Note: the PDK is modified. The flow below ran on IHP SG13G2 with a modified .lib file, in which the cells' delays, pin capacitances and power were randomly rescaled. The results are therefore not those of the original IHP SG13G2. The other PDK files (.lef, .gds, wire RC) are unchanged.

--- src/rtl/riscy_pkg.sv ---
// Shared types and encodings for the riscy32 control path: sequencer states,
// RV32I opcodes, ALU operation codes and datapath mux selects.
package riscy_pkg;

    typedef enum logic [3:0] {
        S_FETCH    = 4'd0,
        S_DECODE   = 4'd1,
        S_MEMADR   = 4'd2,
        S_MEMREAD  = 4'd3,
        S_MEMWB    = 4'd4,
        S_MEMWRITE = 4'd5,
        S_EXECR    = 4'd6,
        S_EXECI    = 4'd7,
        S_ALUWB    = 4'd8,
        S_JAL      = 4'd9,
        S_BRANCH   = 4'd10,
        S_LUI      = 4'd11,
        S_TRAP     = 4'd12
    } state_e;

    localparam logic [6:0] OP_LOAD   = 7'b0000011;
    localparam logic [6:0] OP_STORE  = 7'b0100011;
    localparam logic [6:0] OP_RTYPE  = 7'b0110011;
    localparam logic [6:0] OP_ITYPE  = 7'b0010011;
    localparam logic [6:0] OP_JAL    = 7'b1101111;
    localparam logic [6:0] OP_BRANCH = 7'b1100011;
    localparam logic [6:0] OP_LUI    = 7'b0110111;

    // ALU codes are {funct7[5], funct3}; PASSB sits in an otherwise unused slot
    localparam logic [3:0] ALU_ADD   = 4'h0;
    localparam logic [3:0] ALU_SUB   = 4'h8;
    localparam logic [3:0] ALU_PASSB = 4'hF;

    localparam logic [2:0] F3_BEQ  = 3'b000;
    localparam logic [2:0] F3_BNE  = 3'b001;
    localparam logic [2:0] F3_BLT  = 3'b100;
    localparam logic [2:0] F3_BGE  = 3'b101;
    localparam logic [2:0] F3_BLTU = 3'b110;
    localparam logic [2:0] F3_BGEU = 3'b111;
    localparam logic [2:0] F3_SRX  = 3'b101;

    localparam logic [2:0] IMM_I = 3'b000;
    localparam logic [2:0] IMM_S = 3'b001;
    localparam logic [2:0] IMM_U = 3'b010;
    localparam logic [2:0] IMM_J = 3'b011;
    localparam logic [2:0] IMM_B = 3'b100;

    localparam logic [1:0] RES_ALUOUT    = 2'b00;
    localparam logic [1:0] RES_DATA      = 2'b01;
    localparam logic [1:0] RES_ALURESULT = 2'b10;

    localparam logic [1:0] SRCA_PC    = 2'b00;
    localparam logic [1:0] SRCA_OLDPC = 2'b01;
    localparam logic [1:0] SRCA_RS1   = 2'b10;

    localparam logic [1:0] SRCB_RS2  = 2'b00;
    localparam logic [1:0] SRCB_IMM  = 2'b01;
    localparam logic [1:0] SRCB_FOUR = 2'b10;

endpackage

--- src/rtl/control_multi_if.sv ---
// Bundle between the multicycle sequencer and the datapath/memory side:
// decoded instruction fields and flags in, enables and mux selects out.
interface control_multi_if #(
    parameter int ALU_W = 4
);
    logic [6:0]       op;
    logic [2:0]       funct3;
    logic             funct7;
    logic [3:0]       flags;
    logic             mem_ready;
    logic             PCWrite;
    logic             AdrSrc;
    logic             MemRead;
    logic             MemWrite;
    logic             IRWrite;
    logic             RegWrite;
    logic [1:0]       ResultSrc;
    logic [1:0]       ALUSrcA;
    logic [1:0]       ALUSrcB;
    logic [2:0]       ImmSrc;
    logic [ALU_W-1:0] ALUControl;
    logic             illegal;
    logic [3:0]       state_dbg;

    modport master (
        output op, funct3, funct7, flags, mem_ready,
        input  PCWrite, AdrSrc, MemRead, MemWrite, IRWrite, RegWrite,
               ResultSrc, ALUSrcA, ALUSrcB, ImmSrc, ALUControl, illegal, state_dbg
    );

    modport slave (
        input  op, funct3, funct7, flags, mem_ready,
        output PCWrite, AdrSrc, MemRead, MemWrite, IRWrite, RegWrite,
               ResultSrc, ALUSrcA, ALUSrcB, ImmSrc, ALUControl, illegal, state_dbg
    );
endinterface

--- src/rtl/branch_unit.sv ---
// Branch condition resolver: turns funct3 and the ALU {N,Z,C,V} flags of
// rs1 - rs2 into a taken/not-taken decision.
module branch_unit
    import riscy_pkg::*;
(
    input  logic [2:0] funct3,
    input  logic [3:0] flags,
    output logic       take
);
    logic n, z, c, v;

    assign {n, z, c, v} = flags;

    // C is the no-borrow carry of rs1 - rs2, so unsigned less-than is !C
    always_comb begin
        take = 1'b0;
        case (funct3)
            F3_BEQ:  take = z;
            F3_BNE:  take = !z;
            F3_BLT:  take = n ^ v;
            F3_BGE:  take = !(n ^ v);
            F3_BLTU: take = !c;
            F3_BGEU: take = c;
            default: take = 1'b0;
        endcase
    end
endmodule

--- src/rtl/control_multi.sv ---
// Multicycle RV32I sequencer: walks each instruction through fetch, decode,
// execute, memory and writeback over a shared memory port.
module control_multi
    import riscy_pkg::*;
#(
    parameter int ALU_W           = 4,
    parameter bit MEM_HANDSHAKE   = 1'b1,
    parameter bit TRAP_ON_ILLEGAL = 1'b1
) (
    input  logic           clk,
    input  logic           rst,
    control_multi_if.slave bus
);
    state_e state_reg, state_next;
    logic   take;
    logic   ready;

    assign ready = MEM_HANDSHAKE ? bus.mem_ready : 1'b1;

    branch_unit u_branch (
        .funct3 (bus.funct3),
        .flags  (bus.flags),
        .take   (take)
    );

    always_ff @(posedge clk) begin
        if (rst) state_reg <= S_FETCH;
        else     state_reg <= state_next;
    end

    always_comb begin
        state_next     = state_reg;
        bus.PCWrite    = 1'b0;
        bus.AdrSrc     = 1'b0;
        bus.MemRead    = 1'b0;
        bus.MemWrite   = 1'b0;
        bus.IRWrite    = 1'b0;
        bus.RegWrite   = 1'b0;
        bus.ResultSrc  = RES_ALUOUT;
        bus.ALUSrcA    = SRCA_PC;
        bus.ALUSrcB    = SRCB_RS2;
        bus.ImmSrc     = IMM_I;
        bus.ALUControl = ALU_W'(ALU_ADD);
        bus.illegal    = 1'b0;
        case (state_reg)
            S_FETCH: begin
                bus.MemRead   = 1'b1;
                bus.IRWrite   = ready;
                bus.PCWrite   = ready;
                bus.ALUSrcA   = SRCA_PC;
                bus.ALUSrcB   = SRCB_FOUR;
                bus.ResultSrc = RES_ALURESULT;
                if (ready) state_next = S_DECODE;
            end
            S_DECODE: begin
                // branch target is computed speculatively into ALUOut
                bus.ALUSrcA = SRCA_OLDPC;
                bus.ALUSrcB = SRCB_IMM;
                bus.ImmSrc  = IMM_B;
                case (bus.op)
                    OP_LOAD, OP_STORE: state_next = S_MEMADR;
                    OP_RTYPE:          state_next = S_EXECR;
                    OP_ITYPE:          state_next = S_EXECI;
                    OP_JAL:            state_next = S_JAL;
                    OP_BRANCH:         state_next = S_BRANCH;
                    OP_LUI:            state_next = S_LUI;
                    default:           state_next = TRAP_ON_ILLEGAL ? S_TRAP : S_FETCH;
                endcase
            end
            S_MEMADR: begin
                bus.ALUSrcA = SRCA_RS1;
                bus.ALUSrcB = SRCB_IMM;
                bus.ImmSrc  = (bus.op == OP_LOAD) ? IMM_I : IMM_S;
                state_next  = (bus.op == OP_LOAD) ? S_MEMREAD : S_MEMWRITE;
            end
            S_MEMREAD: begin
                bus.MemRead = 1'b1;
                bus.AdrSrc  = 1'b1;
                if (ready) state_next = S_MEMWB;
            end
            S_MEMWB: begin
                bus.ResultSrc = RES_DATA;
                bus.RegWrite  = 1'b1;
                state_next    = S_FETCH;
            end
            S_MEMWRITE: begin
                bus.MemWrite = 1'b1;
                bus.AdrSrc   = 1'b1;
                if (ready) state_next = S_FETCH;
            end
            S_EXECR: begin
                bus.ALUSrcA    = SRCA_RS1;
                bus.ALUSrcB    = SRCB_RS2;
                bus.ALUControl = ALU_W'({bus.funct7, bus.funct3});
                state_next     = S_ALUWB;
            end
            S_EXECI: begin
                // funct7[5] only distinguishes srai/srli; for addi etc. it is immediate bits
                bus.ALUSrcA    = SRCA_RS1;
                bus.ALUSrcB    = SRCB_IMM;
                bus.ImmSrc     = IMM_I;
                bus.ALUControl = (bus.funct3 == F3_SRX) ? ALU_W'({bus.funct7, bus.funct3})
                                                        : ALU_W'({1'b0, bus.funct3});
                state_next     = S_ALUWB;
            end
            S_ALUWB: begin
                bus.ResultSrc = RES_ALUOUT;
                bus.RegWrite  = 1'b1;
                state_next    = S_FETCH;
            end
            S_JAL: begin
                bus.ALUSrcA   = SRCA_OLDPC;
                bus.ALUSrcB   = SRCB_FOUR;
                bus.ImmSrc    = IMM_J;
                bus.ResultSrc = RES_ALUOUT;
                bus.PCWrite   = 1'b1;
                state_next    = S_ALUWB;
            end
            S_LUI: begin
                bus.ImmSrc     = IMM_U;
                bus.ALUSrcB    = SRCB_IMM;
                bus.ALUControl = ALU_W'(ALU_PASSB);
                state_next     = S_ALUWB;
            end
            S_BRANCH: begin
                bus.ALUSrcA    = SRCA_RS1;
                bus.ALUSrcB    = SRCB_RS2;
                bus.ALUControl = ALU_W'(ALU_SUB);
                bus.ResultSrc  = RES_ALUOUT;
                bus.PCWrite    = take;
                state_next     = S_FETCH;
            end
            S_TRAP: begin
                bus.illegal = 1'b1;
                state_next  = S_TRAP;
            end
            default: state_next = S_FETCH;
        endcase
        // an aborted instruction must not commit anything in the reset cycle
        if (rst) begin
            bus.PCWrite  = 1'b0;
            bus.IRWrite  = 1'b0;
            bus.RegWrite = 1'b0;
            bus.MemWrite = 1'b0;
        end
    end

    assign bus.state_dbg = state_reg;
endmodule

--- src/flat_wrapper.sv ---
// flat-port wrapper written by rule: the top's interface ports become plain ports
module control_multi_flat import riscy_pkg::*;
#(
    parameter int ALU_W           = 4,
    parameter bit MEM_HANDSHAKE   = 1'b1,
    parameter bit TRAP_ON_ILLEGAL = 1'b1
)
  (clk, rst, bus_op, bus_funct3, bus_funct7, bus_flags, bus_mem_ready, bus_PCWrite, bus_AdrSrc, bus_MemRead, bus_MemWrite, bus_IRWrite, bus_RegWrite, bus_ResultSrc, bus_ALUSrcA, bus_ALUSrcB, bus_ImmSrc, bus_ALUControl, bus_illegal, bus_state_dbg);
  control_multi_if #(.ALU_W(ALU_W)) bus_i ();
  input  logic clk;
  input  logic rst;
  input wire logic [$bits(bus_i.op)-1:0] bus_op;
  input wire logic [$bits(bus_i.funct3)-1:0] bus_funct3;
  input wire logic [$bits(bus_i.funct7)-1:0] bus_funct7;
  input wire logic [$bits(bus_i.flags)-1:0] bus_flags;
  input wire logic [$bits(bus_i.mem_ready)-1:0] bus_mem_ready;
  output wire logic [$bits(bus_i.PCWrite)-1:0] bus_PCWrite;
  output wire logic [$bits(bus_i.AdrSrc)-1:0] bus_AdrSrc;
  output wire logic [$bits(bus_i.MemRead)-1:0] bus_MemRead;
  output wire logic [$bits(bus_i.MemWrite)-1:0] bus_MemWrite;
  output wire logic [$bits(bus_i.IRWrite)-1:0] bus_IRWrite;
  output wire logic [$bits(bus_i.RegWrite)-1:0] bus_RegWrite;
  output wire logic [$bits(bus_i.ResultSrc)-1:0] bus_ResultSrc;
  output wire logic [$bits(bus_i.ALUSrcA)-1:0] bus_ALUSrcA;
  output wire logic [$bits(bus_i.ALUSrcB)-1:0] bus_ALUSrcB;
  output wire logic [$bits(bus_i.ImmSrc)-1:0] bus_ImmSrc;
  output wire logic [$bits(bus_i.ALUControl)-1:0] bus_ALUControl;
  output wire logic [$bits(bus_i.illegal)-1:0] bus_illegal;
  output wire logic [$bits(bus_i.state_dbg)-1:0] bus_state_dbg;
  assign bus_i.op = bus_op;
  assign bus_i.funct3 = bus_funct3;
  assign bus_i.funct7 = bus_funct7;
  assign bus_i.flags = bus_flags;
  assign bus_i.mem_ready = bus_mem_ready;
  assign bus_PCWrite = bus_i.PCWrite;
  assign bus_AdrSrc = bus_i.AdrSrc;
  assign bus_MemRead = bus_i.MemRead;
  assign bus_MemWrite = bus_i.MemWrite;
  assign bus_IRWrite = bus_i.IRWrite;
  assign bus_RegWrite = bus_i.RegWrite;
  assign bus_ResultSrc = bus_i.ResultSrc;
  assign bus_ALUSrcA = bus_i.ALUSrcA;
  assign bus_ALUSrcB = bus_i.ALUSrcB;
  assign bus_ImmSrc = bus_i.ImmSrc;
  assign bus_ALUControl = bus_i.ALUControl;
  assign bus_illegal = bus_i.illegal;
  assign bus_state_dbg = bus_i.state_dbg;
  control_multi #(.ALU_W(ALU_W), .MEM_HANDSHAKE(MEM_HANDSHAKE), .TRAP_ON_ILLEGAL(TRAP_ON_ILLEGAL)) u_core (.clk(clk), .rst(rst), .bus(bus_i));
endmodule
--- config.mk ---
export PLATFORM = ihp-sg13g2
export DESIGN_NAME = control_multi_flat
export DESIGN_NICKNAME = d
export VERILOG_FILES = /design/src/rtl/riscy_pkg.sv /design/src/rtl/control_multi_if.sv /design/src/rtl/branch_unit.sv /design/src/rtl/control_multi.sv /design/src/flat_wrapper.sv
export SDC_FILE = /design/constraint.sdc
export NUM_CORES = 1
export LEC_CHECK = 0
export BUFFER_PORTS_ARGS = -buffer_cell sg13g2_buf_2
export CORE_AREA = 24 24 87 90
export CTS_BUF_LIST = sg13g2_buf_16
export DETAILED_ROUTE_END_ITERATION = 12
export DIE_AREA = 0 0 111 114
export LIB_FILES = /design/modified/sg13g2_stdcell_typ_1p20V_25C.lib
export MAX_ROUTING_LAYER = Metal4
export PLACE_DENSITY = 0.66
export SYNTH_ARGS = -nofsm -noshare
export SYNTH_HDL_FRONTEND = slang
export SYNTH_SLANG_ARGS = --single-unit
--- constraint.sdc ---
create_clock -name clk -period 4.3 [get_ports clk]
set_input_delay 0.86 -clock clk [delete_from_list [all_inputs] [get_ports clk]]
set_output_delay 0.86 -clock clk [all_outputs]
set_load 0.03 [all_outputs]
--- ihp-sg13g2_excerpts/config.mk ---
# Some lines of ihp-sg13g2/config.mk
# A value set with ?= is a default, which the design's own settings replace.
export DONT_USE_CELLS += \
sg13g2_lgcp_1 \
sg13g2_sighold \
sg13g2_slgcp_1 \
sg13g2_dfrbp_2
export IO_PLACER_V ?= Metal2
export IO_PLACER_H ?= Metal3
export CORE_MARGIN ?= 17.5
export PLACE_DENSITY ?= 0.65
export MIN_ROUTING_LAYER    ?= Metal2
export MAX_ROUTING_LAYER    ?= Metal5
--- ihp-sg13g2_excerpts/tech.lef ---
# Some lines of ihp-sg13g2/lef/sg13g2_tech.lef
LAYER Metal1
  TYPE ROUTING ;
  DIRECTION HORIZONTAL ;
  PITCH 0.42 ;
  WIDTH 0.16 ;
END Metal1
LAYER Metal2
  TYPE ROUTING ;
  DIRECTION VERTICAL ;
  PITCH 0.48 ;
  WIDTH 0.20 ;
END Metal2
LAYER Metal3
  TYPE ROUTING ;
  DIRECTION HORIZONTAL ;
  PITCH 0.42 ;
  WIDTH 0.20 ;
END Metal3
LAYER Metal4
  TYPE ROUTING ;
  DIRECTION VERTICAL ;
  PITCH 0.48 ;
  WIDTH 0.20 ;
END Metal4
LAYER Metal5
  TYPE ROUTING ;
  DIRECTION HORIZONTAL ;
  PITCH 0.42 ;
  WIDTH 0.20 ;
END Metal5
# Some lines of ihp-sg13g2/lef/sg13g2_stdcell.lef
SITE CoreSite
  CLASS CORE ;
  SIZE 0.48 BY 3.78 ;
END CoreSite
--- ihp-sg13g2_excerpts/setRC.tcl ---
# Some lines of ihp-sg13g2/setRC.tcl
# kohm/um and pF/um, for estimates until the routed wires are extracted.
set_layer_rc -layer Metal2 -resistance 2.53519E-03 -capacitance 1.69121E-04
set_layer_rc -layer Metal3 -resistance 1.54329E-03 -capacitance 1.82832E-04
set_layer_rc -layer Metal4 -resistance 6.31424E-04 -capacitance 1.66454E-04
set_layer_rc -layer Metal5 -resistance 6.84051E-04 -capacitance 8.57431E-05
set_wire_rc -signal -resistance 2.07259E-03 -capacitance 1.73072E-04
set_wire_rc -clock -resistance 2.48603E-03 -capacitance 1.44812E-04
--- ihp-sg13g2_excerpts/modified/cells.lib ---
/* modified .lib: these are not the original PDK's values */
/* Excerpt of the modified library that the flow read. It holds, for a selection of cell families,
   the type with the most total area after synthesis of run 1. It also covers part of the worst
   setup path after layout of run 1. Some of that path's arcs have their delay table, with only the
   index points near the path's slews and loads. Of an arc's conditions, only those that set its
   delay on the path are kept. Further tables are examples, with their first few index points only.
   Other cells, attributes and tables are omitted. */
/* /design/modified/sg13g2_stdcell_typ_1p20V_25C.lib (modified) */
library (sg13g2_stdcell_typ_1p20V_25C) {
  delay_model : table_lookup;
  capacitive_load_unit (1,pf);
  leakage_power_unit : "1pW";
  time_unit : "1ns";
  voltage_unit : "1V";
  nom_voltage : 1.2;
  power_lut_template (POWER_7x7ds1) {
    variable_1 : input_transition_time;
    variable_2 : total_output_net_capacitance;
  }
  lu_table_template (TIMING_DELAY_7x7ds1) {
    variable_1 : input_net_transition;
    variable_2 : total_output_net_capacitance;
  }
  power_lut_template (passive_POWER_7x1ds1) {
    variable_1 : input_transition_time;
  }
  cell (sg13g2_a21o_1) {
    area : 12.7008;
    pin (X) {
      direction : "output";
      function : "((A1*A2)+B1)";
      timing () {
        related_pin : "B1";
        timing_sense : positive_unate;
        timing_type : combinational;
        when : "(A1 * !A2)";
        cell_fall (TIMING_DELAY_7x7ds1) {
          index_1 ("0.0966, 0.174, 0.3294");
          index_2 ("0.001, 0.0234, 0.039");
          values ( \
            "0.134805, 0.206289, 0.246181", \
            "0.160774, 0.233928, 0.274033", \
            "0.198867, 0.274593, 0.315011" \
          );
        }
      }
    }
    pin (A1) {
      direction : "input";
      capacitance : 0.00301651;
      rise_capacitance : 0.00300808;
      fall_capacitance : 0.00302496;
    }
    pin (A2) {
      direction : "input";
      capacitance : 0.00311615;
      rise_capacitance : 0.00316504;
      fall_capacitance : 0.00306724;
    }
    pin (B1) {
      direction : "input";
      capacitance : 0.00292111;
      rise_capacitance : 0.00299252;
      fall_capacitance : 0.00284971;
    }
  }
  cell (sg13g2_a21oi_1) {
    area : 9.072;
    cell_leakage_power : 264.442;
    pin (Y) {
      direction : "output";
      function : "!((A1*A2)+B1)";
      internal_power () {
        related_pin : "B1";
        rise_power (POWER_7x7ds1) {
          index_1 ("0.0186, 0.0966");
          index_2 ("0.001, 0.0234");
          values ( \
            "0.00145515, 0.00174549", \
            "0.00141658, 0.00158401" \
          );
        }
      }
    }
    pin (A1) {
      direction : "input";
      capacitance : 0.00334545;
      rise_capacitance : 0.00331437;
      fall_capacitance : 0.00337653;
    }
    pin (A2) {
      direction : "input";
      capacitance : 0.00338493;
      rise_capacitance : 0.00343636;
      fall_capacitance : 0.00333351;
    }
    pin (B1) {
      direction : "input";
      capacitance : 0.0031949;
      rise_capacitance : 0.00327317;
      fall_capacitance : 0.00311665;
    }
  }
  cell (sg13g2_and2_1) {
    area : 9.072;
    cell_leakage_power : 275.22;
    pin (X) {
      direction : "output";
      function : "(A*B)";
      timing () {
        related_pin : "A";
        timing_sense : positive_unate;
        timing_type : combinational;
        cell_rise (TIMING_DELAY_7x7ds1) {
          index_1 ("0.0186, 0.0966");
          index_2 ("0.001, 0.0234, 0.039");
          values ( \
            "0.0636456, 0.129679, 0.171634", \
            "0.0945477, 0.161515, 0.203397" \
          );
        }
      }
    }
    pin (A) {
      direction : "input";
      capacitance : 0.00292394;
      rise_capacitance : 0.00292603;
      fall_capacitance : 0.00292185;
    }
    pin (B) {
      direction : "input";
      capacitance : 0.00291654;
      rise_capacitance : 0.00297792;
      fall_capacitance : 0.00285515;
    }
  }
  cell (sg13g2_buf_1) {
    area : 7.2576;
    cell_leakage_power : 182.023;
    pin (X) {
      direction : "output";
      function : "A";
    }
    pin (A) {
      direction : "input";
      capacitance : 0.00285187;
      rise_capacitance : 0.00288884;
      fall_capacitance : 0.0028149;
    }
  }
  cell (sg13g2_buf_2) {
    area : 9.072;
    pin (X) {
      direction : "output";
      function : "A";
      timing () {
        related_pin : "A";
        timing_sense : positive_unate;
        timing_type : combinational;
        cell_fall (TIMING_DELAY_7x7ds1) {
          index_1 ("0.0186, 0.0966");
          index_2 ("0.001, 0.0468");
          values ( \
            "0.0634896, 0.127471", \
            "0.101222, 0.166555" \
          );
        }
      }
    }
    pin (A) {
      direction : "input";
      capacitance : 0.00330027;
      rise_capacitance : 0.00335538;
      fall_capacitance : 0.00324516;
    }
  }
  cell (sg13g2_dfrbpq_1) {
    area : 48.9888;
    cell_leakage_power : 939.349;
    pin (Q) {
      direction : "output";
      function : "IQ";
      timing () {
        related_pin : "CLK";
        timing_sense : non_unate;
        timing_type : rising_edge;
        cell_rise (TIMING_DELAY_7x7ds1) {
          index_1 ("0.0186, 0.0966");
          index_2 ("0.001, 0.0234, 0.039");
          values ( \
            "0.239157, 0.338981, 0.405254", \
            "0.296641, 0.397344, 0.463795" \
          );
        }
      }
    }
    pin (CLK) {
      direction : "input";
      capacitance : 0.00307434;
      rise_capacitance : 0.00329598;
      fall_capacitance : 0.00281577;
      internal_power () {
        rise_power (passive_POWER_7x1ds1) {
          index_1 ("0.0186, 0.0966, 0.174");
          values ( \
            "0.0114887, 0.0110869, 0.0111144" \
          );
        }
      }
    }
    pin (D) {
      direction : "input";
      capacitance : 0.00157578;
      rise_capacitance : 0.00156458;
      fall_capacitance : 0.00158699;
    }
    pin (RESET_B) {
      direction : "input";
      capacitance : 0.00564619;
      rise_capacitance : 0.00565721;
      fall_capacitance : 0.005637;
    }
    ff (IQ,IQN) {
      clear : "RESET_B'";
      clocked_on : "CLK";
      next_state : "D";
    }
  }
  cell (sg13g2_inv_1) {
    area : 5.4432;
    cell_leakage_power : 137.977;
    pin (Y) {
      direction : "output";
      function : "!(A)";
      timing () {
        related_pin : "A";
        timing_sense : negative_unate;
        timing_type : combinational;
        cell_rise (TIMING_DELAY_7x7ds1) {
          index_1 ("0.0186, 0.0966, 0.174");
          index_2 ("0.001, 0.0234, 0.039");
          values ( \
            "0.0302301, 0.124798, 0.188361", \
            "0.0585551, 0.187247, 0.253343", \
            "0.0727052, 0.236714, 0.310518" \
          );
        }
      }
    }
    pin (A) {
      direction : "input";
      capacitance : 0.00378503;
      rise_capacitance : 0.00385334;
      fall_capacitance : 0.00371674;
    }
  }
  cell (sg13g2_mux2_1) {
    area : 18.144;
    cell_leakage_power : 305.46;
    pin (X) {
      direction : "output";
      function : "(!S*A0)+(S*A1)";
      timing () {
        related_pin : "A0";
        timing_sense : positive_unate;
        timing_type : combinational;
        cell_rise (TIMING_DELAY_7x7ds1) {
          index_1 ("0.0186, 0.0966, 0.174");
          index_2 ("0.001, 0.0234");
          values ( \
            "0.120532, 0.228273", \
            "0.174713, 0.282962", \
            "0.211583, 0.321194" \
          );
        }
      }
    }
    pin (A0) {
      direction : "input";
      capacitance : 0.00344788;
      rise_capacitance : 0.00350053;
      fall_capacitance : 0.00339522;
    }
    pin (A1) {
      direction : "input";
      capacitance : 0.00357692;
      rise_capacitance : 0.00362936;
      fall_capacitance : 0.00352448;
    }
    pin (S) {
      direction : "input";
      capacitance : 0.00626238;
      rise_capacitance : 0.00631977;
      fall_capacitance : 0.006205;
    }
  }
  cell (sg13g2_nand2_1) {
    area : 7.2576;
    cell_leakage_power : 168.178;
    pin (Y) {
      direction : "output";
      function : "!(A*B)";
    }
    pin (A) {
      direction : "input";
      capacitance : 0.0041846;
      rise_capacitance : 0.00424508;
      fall_capacitance : 0.00412412;
    }
    pin (B) {
      direction : "input";
      capacitance : 0.00431827;
      rise_capacitance : 0.00448924;
      fall_capacitance : 0.00414729;
    }
  }
  cell (sg13g2_nand3b_1) {
    area : 12.7008;
    pin (Y) {
      direction : "output";
      function : "!(!A_N*B*C)";
      timing () {
        related_pin : "A_N";
        timing_sense : positive_unate;
        timing_type : combinational;
        cell_fall (TIMING_DELAY_7x7ds1) {
          index_1 ("0.0186, 0.0966, 0.174");
          index_2 ("0.001, 0.0234");
          values ( \
            "0.0951851, 0.267571", \
            "0.134636, 0.307046", \
            "0.158915, 0.331417" \
          );
        }
      }
    }
    pin (A_N) {
      direction : "input";
      capacitance : 0.00322271;
      rise_capacitance : 0.00326615;
      fall_capacitance : 0.00317926;
    }
    pin (B) {
      direction : "input";
      capacitance : 0.00431098;
      rise_capacitance : 0.00446425;
      fall_capacitance : 0.0041577;
    }
    pin (C) {
      direction : "input";
      capacitance : 0.00433527;
      rise_capacitance : 0.00451117;
      fall_capacitance : 0.00415937;
    }
  }
  cell (sg13g2_nor2b_1) {
    area : 9.072;
    cell_leakage_power : 214.926;
    pin (Y) {
      direction : "output";
      function : "!(A+!B_N)";
      internal_power () {
        related_pin : "B_N";
        rise_power (POWER_7x7ds1) {
          index_1 ("0.0186, 0.0966");
          index_2 ("0.001, 0.0234, 0.039");
          values ( \
            "0.00432218, 0.00448787, 0.00447604", \
            "0.00422349, 0.00443557, 0.00452837" \
          );
        }
      }
    }
    pin (A) {
      direction : "input";
      capacitance : 0.00432675;
      rise_capacitance : 0.00443612;
      fall_capacitance : 0.00421738;
    }
    pin (B_N) {
      direction : "input";
      capacitance : 0.00335358;
      rise_capacitance : 0.00339827;
      fall_capacitance : 0.0033089;
    }
  }
  cell (sg13g2_nor4_1) {
    area : 10.8864;
    pin (Y) {
      direction : "output";
      function : "!(A+B+C+D)";
      timing () {
        related_pin : "C";
        timing_sense : negative_unate;
        timing_type : combinational;
        cell_rise (TIMING_DELAY_7x7ds1) {
          index_1 ("0.0966, 0.174, 0.3294");
          index_2 ("0.001, 0.0234");
          values ( \
            "0.142232, 0.456753", \
            "0.1621, 0.485396", \
            "0.191018, 0.543164" \
          );
        }
      }
      timing () {
        related_pin : "D";
        timing_sense : negative_unate;
        timing_type : combinational;
        cell_fall (TIMING_DELAY_7x7ds1) {
          index_1 ("0.174, 0.3294, 0.6408");
          index_2 ("0.001, 0.0234");
          values ( \
            "0.0757519, 0.185764", \
            "0.0955623, 0.247629", \
            "0.119594, 0.337309" \
          );
        }
      }
    }
    pin (A) {
      direction : "input";
      capacitance : 0.00442039;
      rise_capacitance : 0.00436955;
      fall_capacitance : 0.00447121;
    }
    pin (B) {
      direction : "input";
      capacitance : 0.00444444;
      rise_capacitance : 0.00443093;
      fall_capacitance : 0.00445794;
    }
    pin (C) {
      direction : "input";
      capacitance : 0.00439905;
      rise_capacitance : 0.00441953;
      fall_capacitance : 0.00437855;
    }
    pin (D) {
      direction : "input";
      capacitance : 0.00419223;
      rise_capacitance : 0.0043282;
      fall_capacitance : 0.00405628;
    }
  }
  cell (sg13g2_o21ai_1) {
    area : 9.072;
    cell_leakage_power : 187.427;
    pin (Y) {
      direction : "output";
      function : "!((A1+A2)*B1)";
      timing () {
        related_pin : "A1";
        timing_sense : negative_unate;
        timing_type : combinational;
        cell_rise (TIMING_DELAY_7x7ds1) {
          index_1 ("0.0186, 0.0966");
          index_2 ("0.001, 0.0234, 0.039");
          values ( \
            "0.0855571, 0.286243, 0.42366", \
            "0.122046, 0.327721, 0.4655" \
          );
        }
      }
    }
    pin (A1) {
      direction : "input";
      capacitance : 0.0032704;
      rise_capacitance : 0.00336025;
      fall_capacitance : 0.00318055;
    }
    pin (A2) {
      direction : "input";
      capacitance : 0.00324038;
      rise_capacitance : 0.00342171;
      fall_capacitance : 0.00305905;
    }
    pin (B1) {
      direction : "input";
      capacitance : 0.00311334;
      rise_capacitance : 0.00320063;
      fall_capacitance : 0.00302605;
    }
  }
  cell (sg13g2_or2_1) {
    area : 9.072;
    cell_leakage_power : 220.598;
    pin (X) {
      direction : "output";
      function : "(A+B)";
      timing () {
        related_pin : "A";
        timing_sense : positive_unate;
        timing_type : combinational;
        cell_rise (TIMING_DELAY_7x7ds1) {
          index_1 ("0.0186, 0.0966, 0.174");
          index_2 ("0.001, 0.0234");
          values ( \
            "0.0648217, 0.140692", \
            "0.10756, 0.184032", \
            "0.135122, 0.212594" \
          );
        }
      }
    }
    pin (A) {
      direction : "input";
      capacitance : 0.00365375;
      rise_capacitance : 0.00363976;
      fall_capacitance : 0.00366772;
    }
    pin (B) {
      direction : "input";
      capacitance : 0.00339974;
      rise_capacitance : 0.00347646;
      fall_capacitance : 0.003323;
    }
  }
  cell (sg13g2_tiehi) {
    area : 7.2576;
    cell_leakage_power : 104.519;
    pin (L_HI) {
      direction : "output";
      function : "1";
    }
  }
  cell (sg13g2_xnor2_1) {
    area : 14.5152;
    cell_leakage_power : 506.394;
    pin (Y) {
      direction : "output";
      function : "!(A^B)";
      timing () {
        related_pin : "A";
        timing_sense : non_unate;
        timing_type : combinational;
        cell_rise (TIMING_DELAY_7x7ds1) {
          index_1 ("0.0186, 0.0966, 0.174");
          index_2 ("0.001, 0.0234, 0.039");
          values ( \
            "0.0756106, 0.259117, 0.384122", \
            "0.113894, 0.30383, 0.429342", \
            "0.137676, 0.34245, 0.469046" \
          );
        }
      }
    }
    pin (A) {
      direction : "input";
      capacitance : 0.00640884;
      rise_capacitance : 0.00644668;
      fall_capacitance : 0.006371;
    }
    pin (B) {
      direction : "input";
      capacitance : 0.00580067;
      rise_capacitance : 0.00582496;
      fall_capacitance : 0.00577639;
    }
  }
}
# results with the modified .lib
After elaboration in Yosys (flattened, before gate mapping)
Cells that the tools add are included.
- register bits: 4
- input bits: 18
- output and inout port bits: 24
- logic and storage cells: 69
- equality and inequality tests: 27
- mux-type cells: 25
- bitwise logic cells: 1
- reductions and logical operators: 15
- operator list (kind ; number):
    $pmux 4 s7 ; 1
    $pmux 4 s6 ; 1
    $eq 7x6->1 const B ; 3
    $eq 4x4->1 const B ; 5
    $eq 4x3->1 const B ; 4
    $mux 4 ; 4
    $pmux 4 s4 ; 1
    $eq 7x7->1 const B ; 2
    $eq 3x3->1 const B ; 4
    $pmux 2 s2 ; 3
    $pmux 3 s4 ; 1
    $reduce_or 2->1 ; 6
    $reduce_or 4->1 ; 3
    $mux 1 ; 11
    $eq 4x2->1 const B ; 2
    $eq 7x2->1 const B ; 1
    $eq 7x5->1 const B ; 1
    $ne 2x2->1 const B ; 3
    $pmux 1 s6 ; 1
    $eq 4x1->1 const B ; 1
    $logic_not 4->1 ; 1
    $eq 3x1->1 const B ; 1
    $logic_not 1->1 ; 3
    $logic_not 3->1 ; 1
    other kinds (4) ; 4

Logic depth before layout (Yosys ltp)
Gate-level depths: netlist of run 1.
- depth after elaboration: 5
- mapped depth: 6
- depth with buffers taken out: 5

Cells and area by module
From an unflattened synthesis of run 1, not the netlist that was laid out.
- cells, all modules: 123
- area, all modules: 1326.3 µm²
- modules (own cells, without submodules) (module ; instances ; cells each ; area each (µm²) ; sequential area each (µm²)):
    control_multi ; 1 ; 111 ; 1206.5 ; 196.0
    branch_unit ; 1 ; 12 ; 119.8 ; 0.0

Worst setup path after synthesis of run 1
Ideal clock, no wire load.
- kind: in2out
- start: in bus_op[3]
- end: out bus_ImmSrc[0]
- arrival time: 1634 ps
- data required time: 3440 ps
- slack: 1806 ps
- stages on the path: 4
- path buffers: 0
- cells stage by stage: nand3b_1 nor4_1 nor4_1 a21o_1
- longest elaborated chain between the ends: 3
- ends and longest elaborated chain (what ; RTL line ; text):
    from (decl) ; flat_wrapper.sv:12 ; input wire logic [$bits(bus_i.op)-1:0] bus_op;
    $eq 7x2->1 ; control_multi.sv:73 ; bus.ImmSrc = (bus.op == OP_LOAD) ? IMM_I : IMM_S;
    $mux 1 ; control_multi.sv:73 ;
    $pmux 3 s4 ; control_multi.sv:45 ; case (state_reg)
    to (decl) ; flat_wrapper.sv:26 ; output wire logic [$bits(bus_i.ImmSrc)-1:0] bus_ImmSrc;
No other way between the ends.

Worst setup path after layout of run 1
Same ends and word-level chain as after synthesis.

Use of the excerpt's cells after synthesis of run 1
- cells by type (library cell ; number ; total area (µm²)):
    dfrbpq_1 ; 4 ; 196.0
    a21oi_1 ; 9 ; 81.6
    nor2b_1 ; 8 ; 72.6
    o21ai_1 ; 8 ; 72.6
    xnor2_1 ; 5 ; 72.6
    nand2_1 ; 9 ; 65.3
    and2_1 ; 5 ; 45.4
    nor4_1 ; 4 ; 43.5
    a21o_1 ; 3 ; 38.1
    nand3b_1 ; 3 ; 38.1
    buf_1 ; 5 ; 36.3
    inv_1 ; 5 ; 27.2
    or2_1 ; 3 ; 27.2
    mux2_1 ; 1 ; 18.1
    buf_2 ; 1 ; 9.1
    tiehi ; 1 ; 7.3
    other types (13) ; 38 ; 402.8
    total ; 112 ; 1253.8

Cell delays on the worst setup path of the routed design of run 1
Loads are pin plus wire capacitance. Wire resistance can move a delay away from a plain table lookup.
- kind: in2out
- input arrival: 0.8600 ns
- arc by arc (library cell ; pins ; transitions ; wire delay to the input (ns) ; slew at the input (ns) ; output load (pF) ; arc delay (ns) ; arrival at the output (ns)):
    buf_2 ; A->X ; fall->fall ; 0.0000 ; 0.0001 ; 0.0149 ; 0.0737 ; 0.9338
    nand3b_1 ; A_N->Y ; fall->fall ; 0.0001 ; 0.0356 ; 0.0144 ; 0.2072 ; 1.1411
    nor4_1 ; C->Y ; fall->rise ; 0.0001 ; 0.1762 ; 0.0116 ; 0.3164 ; 1.4576
    nor4_1 ; D->Y ; rise->fall ; 0.0002 ; 0.2964 ; 0.0089 ; 0.1417 ; 1.5994
    a21o_1 ; B1->X ; fall->fall ; 0.0000 ; 0.1003 ; 0.0044 ; 0.1470 ; 1.7464
    buf_2 ; A->X ; fall->fall ; 0.0000 ; 0.0353 ; 0.0325 ; 0.1154 ; 1.8619
- arrival time: 1.8623 ns
- data required time: 3.4400 ns
- slack: 1.5777 ns

# results with the modified .lib
==> results.ini, run 1 <==
[sta]
hold_viol_final=0
fin_crit_ps=2720
setup_viol=0
rsz0062_at_grt=false
drv_slew=0
fin_ws_ps=1580
relSlewSlack_pct=85.7
clock_skew_ps=0.147
drv_fanout=0
tightest_slew_ps=359
tns_ps=0
fmax_mhz=367
period_share_pct=63.3
holdWs_ps=642

[final_layout]
multi_input_area_um2=940
drive_above_1_share_pct=30.4
regArea_um2=196
layout_common_cells=buf_2 (41), nand2_1 (9), a21oi_1 (9), buf_1 (9)
antenna_cells=0
area_delta_synth_final_pct=42.0
layout_commonest_cell=buf_2
largest_reg_flops=4
fin_nets=181
fillers=260

[synthesis]
synth_cell_types=29
synth_top_cell_by_area=dfrbpq_1
ys_warn_count=1
synth_top_area_share_pct=15.6
synth_area_mm2=0.00125
ys_top_cells_by_area=dfrbpq_1 (16%), a21oi_1 (6.5%), nor2b_1 (5.8%)
synth-seq-cells=4
avgSynthCellArea_um2=11.2
synthCells=112
ys_seq_area_share_pct=15.6

[power]
powerDensity_mw_per_mm2=285
total_leakage_power_nw=241
vdd_drop_max_uv=2650

[floorplan]
start_util_pct=33.0
fp.dieW_um=111
rows=16
fp.dieH_um=114
coreArea_mm2=0.00380
pin_count=42
die_area_mm2=0.0127
n_tap_cell=0

[worst_setup_path]
path_class=input port to primary output
critPathLaunch=bus_op[3]
reg2reg_slack_ps=2510
cp.required_ps=3440
reg2reg_from=u_core.bus.state_dbg[0]
cp-end-kind=primary output
cp.arrival_ps=1860
start_kind=input port
critPathMaxFanout=3

[cts]
cts_root_buf=buf_16
cts.sinks=4
path_clk_slew_ps=20
worstSkewPairLatency_ps=120
cts_tree=built
postCtsSetupBuffers=0
cts_max_level=1
ctsResizeCount=0
clockBufferDepth=2
cts_buffers=3
holdBufCountCts=0

[status]
status=complete, no violations

[place]
place_hpwl_um=3320
port_buffers=41
gp_congestion=0.734
pre_cts_ws_ps=1590

[routing]
metal4WireLength_um=54
drt_iter0_markers=85
dr.pass1.iters=4
routed_wl_um=3850
top_layer_used=Metal4
antenna_left=0
wl_metal2_um=1980
viasPerCell=5.84
wl_metal3_um=1810
via_count=941
drc=0
wl_per_cell_um=23.9

[grt]
grt_pass1_vias=958
antenna_found_initial=0
grt_overflow_total=0
grt.total_usage_pct=5.82
grt_first_pass_wirelength_um=5980
grt_max_degree=9

[min_path]
hold_class=flip-flop to flip-flop
min_from=u_core.bus.state_dbg[1]

[run]
drv_cap=0

==> through the flow <==
stage	total power (W)	utilization, %	instances	area, µm²
2_1_floorplan	0.000331	-	115	1280
3_3_place_gp	0.000420	43.2	158	1640
3_5_place_dp	0.000423	43.2	158	1640
4_1_cts	0.000512	46.8	161	1780
5_1_grt	0.000546	46.8	161	1780
6_report	0.000508	46.8	161	1780
==> synthesized netlist by cell type <==
cell type	instances
nand4_1	2
nor2b_1	8
o21ai_1	8
inv_1	5
buf_8	1
a21o_1	3
nand3b_1	3
nand2_1	9
nor4_1	4
buf_1	5
nor2_2	1
dfrbpq_1	4
nor3_1	8
nor3_2	2
or2_1	3
buf_2	1
xor2_1	1
and3_1	1
mux2_1	1
a21oi_1	9
or3_1	2
a221oi_1	4
and2_1	5
xnor2_1	5
nor2_1	6
inv_2	2
tiehi	1
nand2b_1	3
nand3_1	5
==> metal layers <==
metal / vias up / global-route usage, %
Metal2: 439 / 10.5
Metal5: - / -
Metal3: 13 / 6.65
Metal4: 0 / 0
Metal1: 489 / -
==> power by group <==
group | switching, W | internal [W] | total, W
sequential | 0.0000141 | 0.0000734 | 0.0000874
combinational | 0.000243 | 0.0000902 | 0.000333
clock | 0.0000214 | 0.0000657 | 0.0000873
==> path summary, 6_finish.rpt <==
kind         depth (start not counted)                      end
max reg2reg                          6  u_core.bus.state_dbg[1]
max                                  6            bus_ImmSrc[0]
min                                  2  u_core.bus.state_dbg[3]
min reg2reg                          2  u_core.bus.state_dbg[3]
==> logic make-up (layout without fill, tap and decap cells) <==
family / after synthesis / in the layout / share of synthesized area (%)
compound gates: 24 / 24 / 20.0
xor+xnor: 6 / 6 / 6.95
buf+inv: 14 / 60 / 8.83
flops: 4 / 4 / 15.6
mux: 1 / 1 / 1.45
other cells: 1 / 4 / 0.579
simple gates: 62 / 62 / 46.6
==> worst max-delay path, cell delays in order <==
cell and delay [ps]:
buf_2 70, nand3b_1 210, nor4_1 320, nor4_1 140, a21o_1 150, buf_2 120
==> layout make-up <==
type / instances / area share [%]
Sequential cell: 4 / 11.0
Timing Repair Buffer: 50 / 24.6
Clock buffer: 3 / 7.65
Multi-Input combinational cell: 93 / 52.8
Tie cell: 4 / 1.63
Inverter: 7 / 2.34
No activity file was read; power rests on OpenSTA's default activity.
==> run 2, diff against run 1 <==
--- a/config.mk
+++ b/config.mk
@@ -5,6 +5,7 @@
 export SDC_FILE = /design/constraint.sdc
 export NUM_CORES = 1
 export LEC_CHECK = 0
+export ABC_AREA = 1
 export BUFFER_PORTS_ARGS = -buffer_cell sg13g2_buf_2
 export CORE_AREA = 24 24 87 90
 export CTS_BUF_LIST = sg13g2_buf_16
@@ -12,7 +13,7 @@
 export DIE_AREA = 0 0 111 114
 export LIB_FILES = /design/modified/sg13g2_stdcell_typ_1p20V_25C.lib
 export MAX_ROUTING_LAYER = Metal4
-export PLACE_DENSITY = 0.66
+export PLACE_DENSITY = 0.64
 export SYNTH_ARGS = -nofsm -noshare
 export SYNTH_HDL_FRONTEND = slang
 export SYNTH_SLANG_ARGS = --single-unit
==> constraint.sdc (replaced) <==
create_clock -name clk -period 2.39 [get_ports clk]
set_input_delay 0.478 -clock clk [delete_from_list [all_inputs] [get_ports clk]]
set_output_delay 0.478 -clock clk [all_outputs]
set_load 0.03 [all_outputs]
# results with the modified .lib
==> run 2 against run 1 <==
Largest power group unchanged. Worst hold slack lost 84 ps. Critical path depth shrank 1. First-iteration DRC count grew 3.5%. Sequential power grew 83%. Register-to-register slack lost 1800 ps. Total power grew 48%. Critical path type is now flip-flop to primary output. Die area is the same. Core utilization shrank 3.5 points. Synthesized cell count grew 0.89%. Synthesized area shrank 11%. Combinational power grew 30%.
==> results.ini, run 2 <==
[final_layout]
antenna_cells=0  ; unchanged
area_delta_synth_final_pct=47.5
drive_above_1_share_pct=39.4  ; +8.9 points
final_cell_area_mm2=0.00165  ; -7.5%
layout_common_cells=buf_2 (41), nand2_1 (17), inv_1 (16)
largest_reg_flops=4  ; unchanged
layout_commonest_cell=buf_2
fin_nets=180  ; -0.55%

[synthesis]
synth_most_common_cell=nand2_1
synth_cell_types=22  ; -24%
synth-seq-cells=4  ; unchanged
avgSynthCellArea_um2=9.87  ; -12%
ys_warn_count=1  ; unchanged
synth_top_area_share_pct=17.6  ; +1.9 points
synth_area_mm2=0.00112  ; -11%
ys_seq_area_share_pct=17.6  ; +1.9 points
synthCells=113  ; +0.89%
synth_top_cell_by_area=dfrbpq_1
ys_top_cells_by_area=dfrbpq_1 (18%), nand2_1 (11%), o21ai_1 (11%)
ys_top_cells_by_count=nand2_1 (17), inv_1 (16), nor2_1 (15)
synth_flop_cell=dfrbpq_1

[cts]
cts.sinks=4  ; unchanged
worstSkewPairLatency_ps=120  ; about the same
ctsResizeCount=0  ; unchanged
cts_max_level=1  ; unchanged
path_clk_slew_ps=20  ; about the same
cts_buffers=3  ; unchanged
cts_root_buf=buf_16
clockBufferDepth=2  ; unchanged
postCtsSetupBuffers=0  ; unchanged
cts_tree=built
holdBufCountCts=0  ; unchanged

[worst_setup_path]
cp_top_family=simple AND/OR/NAND/NOR gates
critPathLaunch=u_core.bus.state_dbg[2]
reg2reg_from=u_core.bus.state_dbg[2]
cp-end-kind=primary output
cp.arrival_ps=1530  ; -330 ps
cp.depth=5  ; -1
reg2reg_slack_ps=740  ; -1770 ps
critPathMaxFanout=7  ; +4
r2r-end=u_core.bus.state_dbg[2]
worst-path-buf-inv=2  ; unchanged
r2r_cells=9  ; +3
worstPathCellList=inv_4, nor2_2, nand2_1, o21ai_1, buf_2
slowest_stage=dfrbpq_1
path_class=flip-flop to primary output
start_kind=flip-flop
critical_path.max_stage_delay_ps=470  ; +150 ps
crit_end=bus_ALUControl[1]
cp.required_ps=1910  ; -1530 ps

[routing]
routed_wl_um=3540  ; -8.1%
metal4WireLength_um=18  ; -67%
drt_iter0_markers=88  ; +3.5%
dr.pass1.iters=4  ; unchanged
wl_metal2_um=1770  ; -11%
drc=0  ; unchanged
wl_metal3_um=1750  ; -3.5%
viasPerCell=5.26  ; -10%
wl_per_cell_um=22.1  ; -7.5%
via_count=842  ; -11%
antenna_left=0  ; unchanged

[grt]
grt.total_usage_pct=5.38  ; -0.45 points
grt_max_degree=8  ; -1
grt_pass1_vias=909  ; -5.1%
grt_overflow_total=0  ; unchanged
grt_first_pass_wirelength_um=5460  ; -8.6%
antenna_found_initial=0  ; unchanged

[sta]
setup_viol=0  ; unchanged
drv_fanout=0  ; unchanged
hold_viol_final=0  ; unchanged
rsz0062_at_grt=false
fmax_mhz=498
drv_slew=0  ; unchanged
fin_crit_ps=2010
clock_skew_ps=0.102  ; -0.0453 ps
relSlewSlack_pct=86.1  ; +0.43 points
period_share_pct=84.1
tns_ps=0  ; unchanged
tightest_slew_ps=348  ; -10.7 ps

[floorplan]
fp.dieH_um=114  ; unchanged
fp.dieW_um=111  ; unchanged
coreArea_mm2=0.00380  ; unchanged
n_tap_cell=0  ; unchanged
start_util_pct=29.3  ; -3.6 points
rows=16  ; unchanged
pin_count=42  ; unchanged
die_area_mm2=0.0127  ; unchanged

[status]
status=complete, no violations

[power]
powerDensity_mw_per_mm2=456  ; +60%
vdd_drop_max_uv=2670  ; +0.57%
p_total_w=0.000751  ; +48%
total_leakage_power_nw=256  ; +6.4%

[place]
place_hpwl_um=3160  ; -4.8%
port_buffers=41  ; unchanged
placed_area_mm2=0.00151  ; -8.2%
gp_congestion=0.720  ; -1.9%

[min_path]
hold_class=input port to flip-flop

[run]
drv_cap=0  ; unchanged

-- run 2: layout make-up --
class / instances / area (µm²)
fill: 268 / 2160
multi-input combinational: 83 / 749
timing repair buffer: 41 / 372
sequential: 4 / 196
inverter: 25 / 163
clock buffer: 3 / 136
tie: 4 / 29.0
-- run 2: worst min path at each step --
stage	from	end	slack, ps	cells after the start
CTS	rst	u_core.bus.state_dbg[1]	560	2
global placement	u_core.bus.state_dbg[1]	u_core.bus.state_dbg[1]	620	2
global route	rst	u_core.bus.state_dbg[1]	570	2
detailed placement	u_core.bus.state_dbg[1]	u_core.bus.state_dbg[1]	620	2
floorplan	rst	u_core.bus.state_dbg[1]	550	1
finish	rst	u_core.bus.state_dbg[1]	560	2
-- run 2: cells by family after synthesis --
kind of cell | share of synthesized area, %
and+or+nand+nor | 43.6
buffers and inverters | 14.6
AOI/OAI and AO/OA | 21.0
DFF | 17.6
xor gates and xnor gates | 2.60
other | 0.650
-- run 2: report_power, final --
group | switching [W] | internal (W) | total (W)
registers | 0.0000336 | 0.000127 | 0.000160
clock network | 0.0000384 | 0.000118 | 0.000157
logic | 0.000336 | 0.0000978 | 0.000433
total | 0.000408 | 0.000343 | 0.000751
-- run 2: stage by stage --
stage | setup WS [ps] | utilization [%] | std cells | hold WS [ps]
floorplan | 315 | - | 116 | 552
global placement | 495 | 39.7 | 157 | 623
detailed placement | 462 | 39.7 | 157 | 623
CTS | 370 | 43.3 | 160 | 562
global route | 224 | 43.3 | 160 | 572
finish | 381 | 43.3 | 160 | 557
-- run 2: metal layers --
metal,vias to the layer above,track usage [%],part of all wire [%]
Metal5,-,-,0
Metal3,8,6.62,50
Metal1,450,-,-
Metal2,384,9.06,50
Metal4,0,0,0.51
==> run 3, diff against run 2 <==
==> constraint.sdc (replaced) <==
create_clock -name clk -period 1.73 [get_ports clk]
set_input_delay 0.346 -clock clk [delete_from_list [all_inputs] [get_ports clk]]
set_output_delay 0.346 -clock clk [all_outputs]
set_load 0.03 [all_outputs]
# results with the modified .lib
==> run 3 against run 2 <==
Core utilization is 3.1 points higher. Clock power is 41% higher. Via count is 8.6% higher. Flip-flop and latch count stayed put. Final cell count is 6.3% higher. Critical path type is now input port to primary output. Critical path depth is 5 higher. Total power is 47% higher. Combinational power is 54% higher. Die area stayed put. Non-clock buffer count is 9 higher. Sequential power is 36% higher. Count of clock-buffer cells in the layout stayed put.
==> results.ini, run 3 (synthesis results as in run 2) <==
[worst_setup_path]
critPathMaxFanout=2  ; -5
cp.required_ps=1380  ; -530 ps
critical_path.max_stage_delay_ps=140  ; -330 ps
cp.arrival_ps=1290  ; -240 ps
cp_common_cell=nand2_1
worstPathCellList=buf_2, xnor2_1, a21oi_2, inv_1, nand2_1, a21oi_1, o21ai_1, nand2_1, nand2_1, buf_2
slowest_stage=xnor2_1
worst-path-buf-inv=3  ; +1
path_class=input port to primary output
cp-end-kind=primary output
start_kind=input port
cp_top_family=compound AO/OA/AOI/OAI gates

[grt]
antenna_found_initial=0  ; unchanged
grt_overflow_total=0  ; unchanged
grt_pass1_vias=870  ; -4.3%
grt_first_pass_wirelength_um=5500  ; +0.66%
grt.total_usage_pct=5.54  ; +0.16 points
grt_max_degree=8  ; unchanged

[cts]
cts_max_level=1  ; unchanged
worstSkewPairLatency_ps=120  ; about the same
clockBufferDepth=2  ; unchanged
cts_root_buf=buf_16
path_clk_slew_ps=20  ; about the same
cts_buffers=3  ; unchanged
cts_tree=built
holdBufCountCts=0  ; unchanged
cts.sinks=4  ; unchanged

[run]
drv_cap=0  ; unchanged

[sta]
relSlewSlack_pct=92.3  ; +6.2 points
drv_fanout=0  ; unchanged
fin_crit_ps=1640
tightest_slew_ps=193  ; -155 ps
setup_viol=0  ; unchanged
rsz0062_at_grt=false
period_share_pct=94.5
tns_ps=0  ; unchanged
clock_skew_ps=1.08  ; +0.982 ps
fmax_mhz=611
drv_slew=0  ; unchanged
hold_viol_final=0  ; unchanged

[status]
status=complete, no violations

[routing]
wl_metal2_um=2020  ; +15%
viasPerCell=5.38  ; +2.2%
drc=0  ; unchanged
via_count=914  ; +8.6%
dr.pass1.iters=4  ; unchanged
routed_wl_um=3860  ; +9.1%
drt_iter0_markers=94  ; +6.8%
top_layer_used=Metal4
antenna_left=0  ; unchanged
wl_per_cell_um=22.7  ; +2.7%
wl_metal3_um=1750  ; about the same
metal4WireLength_um=83  ; +360%

[final_layout]
multi_input_area_um2=787  ; +5.1%
antenna_cells=0  ; unchanged
fin_nets=189  ; +5.0%
largest_reg_flops=4  ; unchanged
area_delta_synth_final_pct=58.0
drive_above_1_share_pct=44.7  ; +5.3 points
layout_common_cells=buf_2 (42), inv_1 (17), nand2_1 (15)
layout_commonest_cell=buf_2
fillers=255  ; -4.9%
regArea_um2=203  ; +3.7%

[min_path]
hold_class=input port to flip-flop

[floorplan]
pin_count=42  ; unchanged
die_area_mm2=0.0127  ; unchanged
rows=16  ; unchanged
n_tap_cell=0  ; unchanged
fp.dieW_um=111  ; unchanged
fp.dieH_um=114  ; unchanged
start_util_pct=29.3  ; unchanged
coreArea_mm2=0.00380  ; unchanged

[place]
place_hpwl_um=3380  ; +6.8%
port_buffers=41  ; unchanged
gp_congestion=0.709  ; -1.5%

[power]
p_total_w=0.00110  ; +47%
powerDensity_mw_per_mm2=626  ; +37%
vdd_drop_max_uv=8900  ; +230%
total_leakage_power_nw=246  ; -3.9%

[run 3: changes by cell type in the layout (fill, tap and decap cells not counted), sizes merged]
cell / previous run / this run
buf: 44 / 53
inv: 25 / 26
[run 3: worst paths after layout]
| path | from | endpoint | slack, ps | depth (start not counted) |
|---|---|---|---|---|
| max | bus_flags[3] | bus_PCWrite | 90 | 10 |
| min | rst | u_core.bus.state_dbg[1] | 430 | 2 |
| max reg2reg | u_core.bus.state_dbg[1] | u_core.bus.state_dbg[3] | 230 | 8 |
| min reg2reg | u_core.bus.state_dbg[2] | u_core.bus.state_dbg[2] | 600 | 2 |
[run 3: final cells by class]
class,count,share of cell area [%]
multi-input cells,83,44.7
tie cells,4,1.65
repair buffers,50,24.9
inverters,25,9.26
flip-flops and latches,4,11.5
clock buffers,3,7.72
clock inverters,1,0.309
[run 3: repair_timing]
action | in CTS | in global routing
setup endpoints to repair | 2 | 11
gates cloned | 0 | 0
gates resized for setup | 1 | 7
setup buffers | 0 | 3
pin swaps | 0 | 2
endpoints found under the hold margin | 0 | 0
[run 3: through the flow]
step | worst slack [ps] | cells | util [%] | instance area (µm²) | hold WS, ps
2_1_floorplan | 15.4 | 116 | - | 1160 | 420
3_3_place_gp | 125 | 163 | 41.5 | 1580 | 562
3_5_place_dp | 74.8 | 163 | 41.5 | 1580 | 568
4_1_cts | 29.6 | 167 | 45.3 | 1720 | 437
5_1_grt | 17.2 | 170 | 46.4 | 1760 | 446
6_report | 94.6 | 170 | 46.4 | 1760 | 435
[run 3: worst register-to-register path: stages (launching register included)]
cell and delay (ps):
dfrbpq_2 320, buf_2 140, nor2_2 100, inv_1 180, nor3_2 160, inv_1 140
nand3b_1 100, a21oi_1 60, nor2_1 90
[run 3: per-layer routing]
| metal | global-route usage [%] | vias up |
|---|---|---|
| Metal5 | - | - |
| Metal4 | 0 | 0 |
| Metal3 | 6.11 | 25 |
| Metal2 | 10.3 | 419 |
| Metal1 | - | 470 |
[run 3: power by group]
group          total (W)  internal, W  switching [W]
clock           0.000222     0.000164      0.0000578
sequential      0.000217     0.000181      0.0000358
combinational   0.000665     0.000155       0.000510
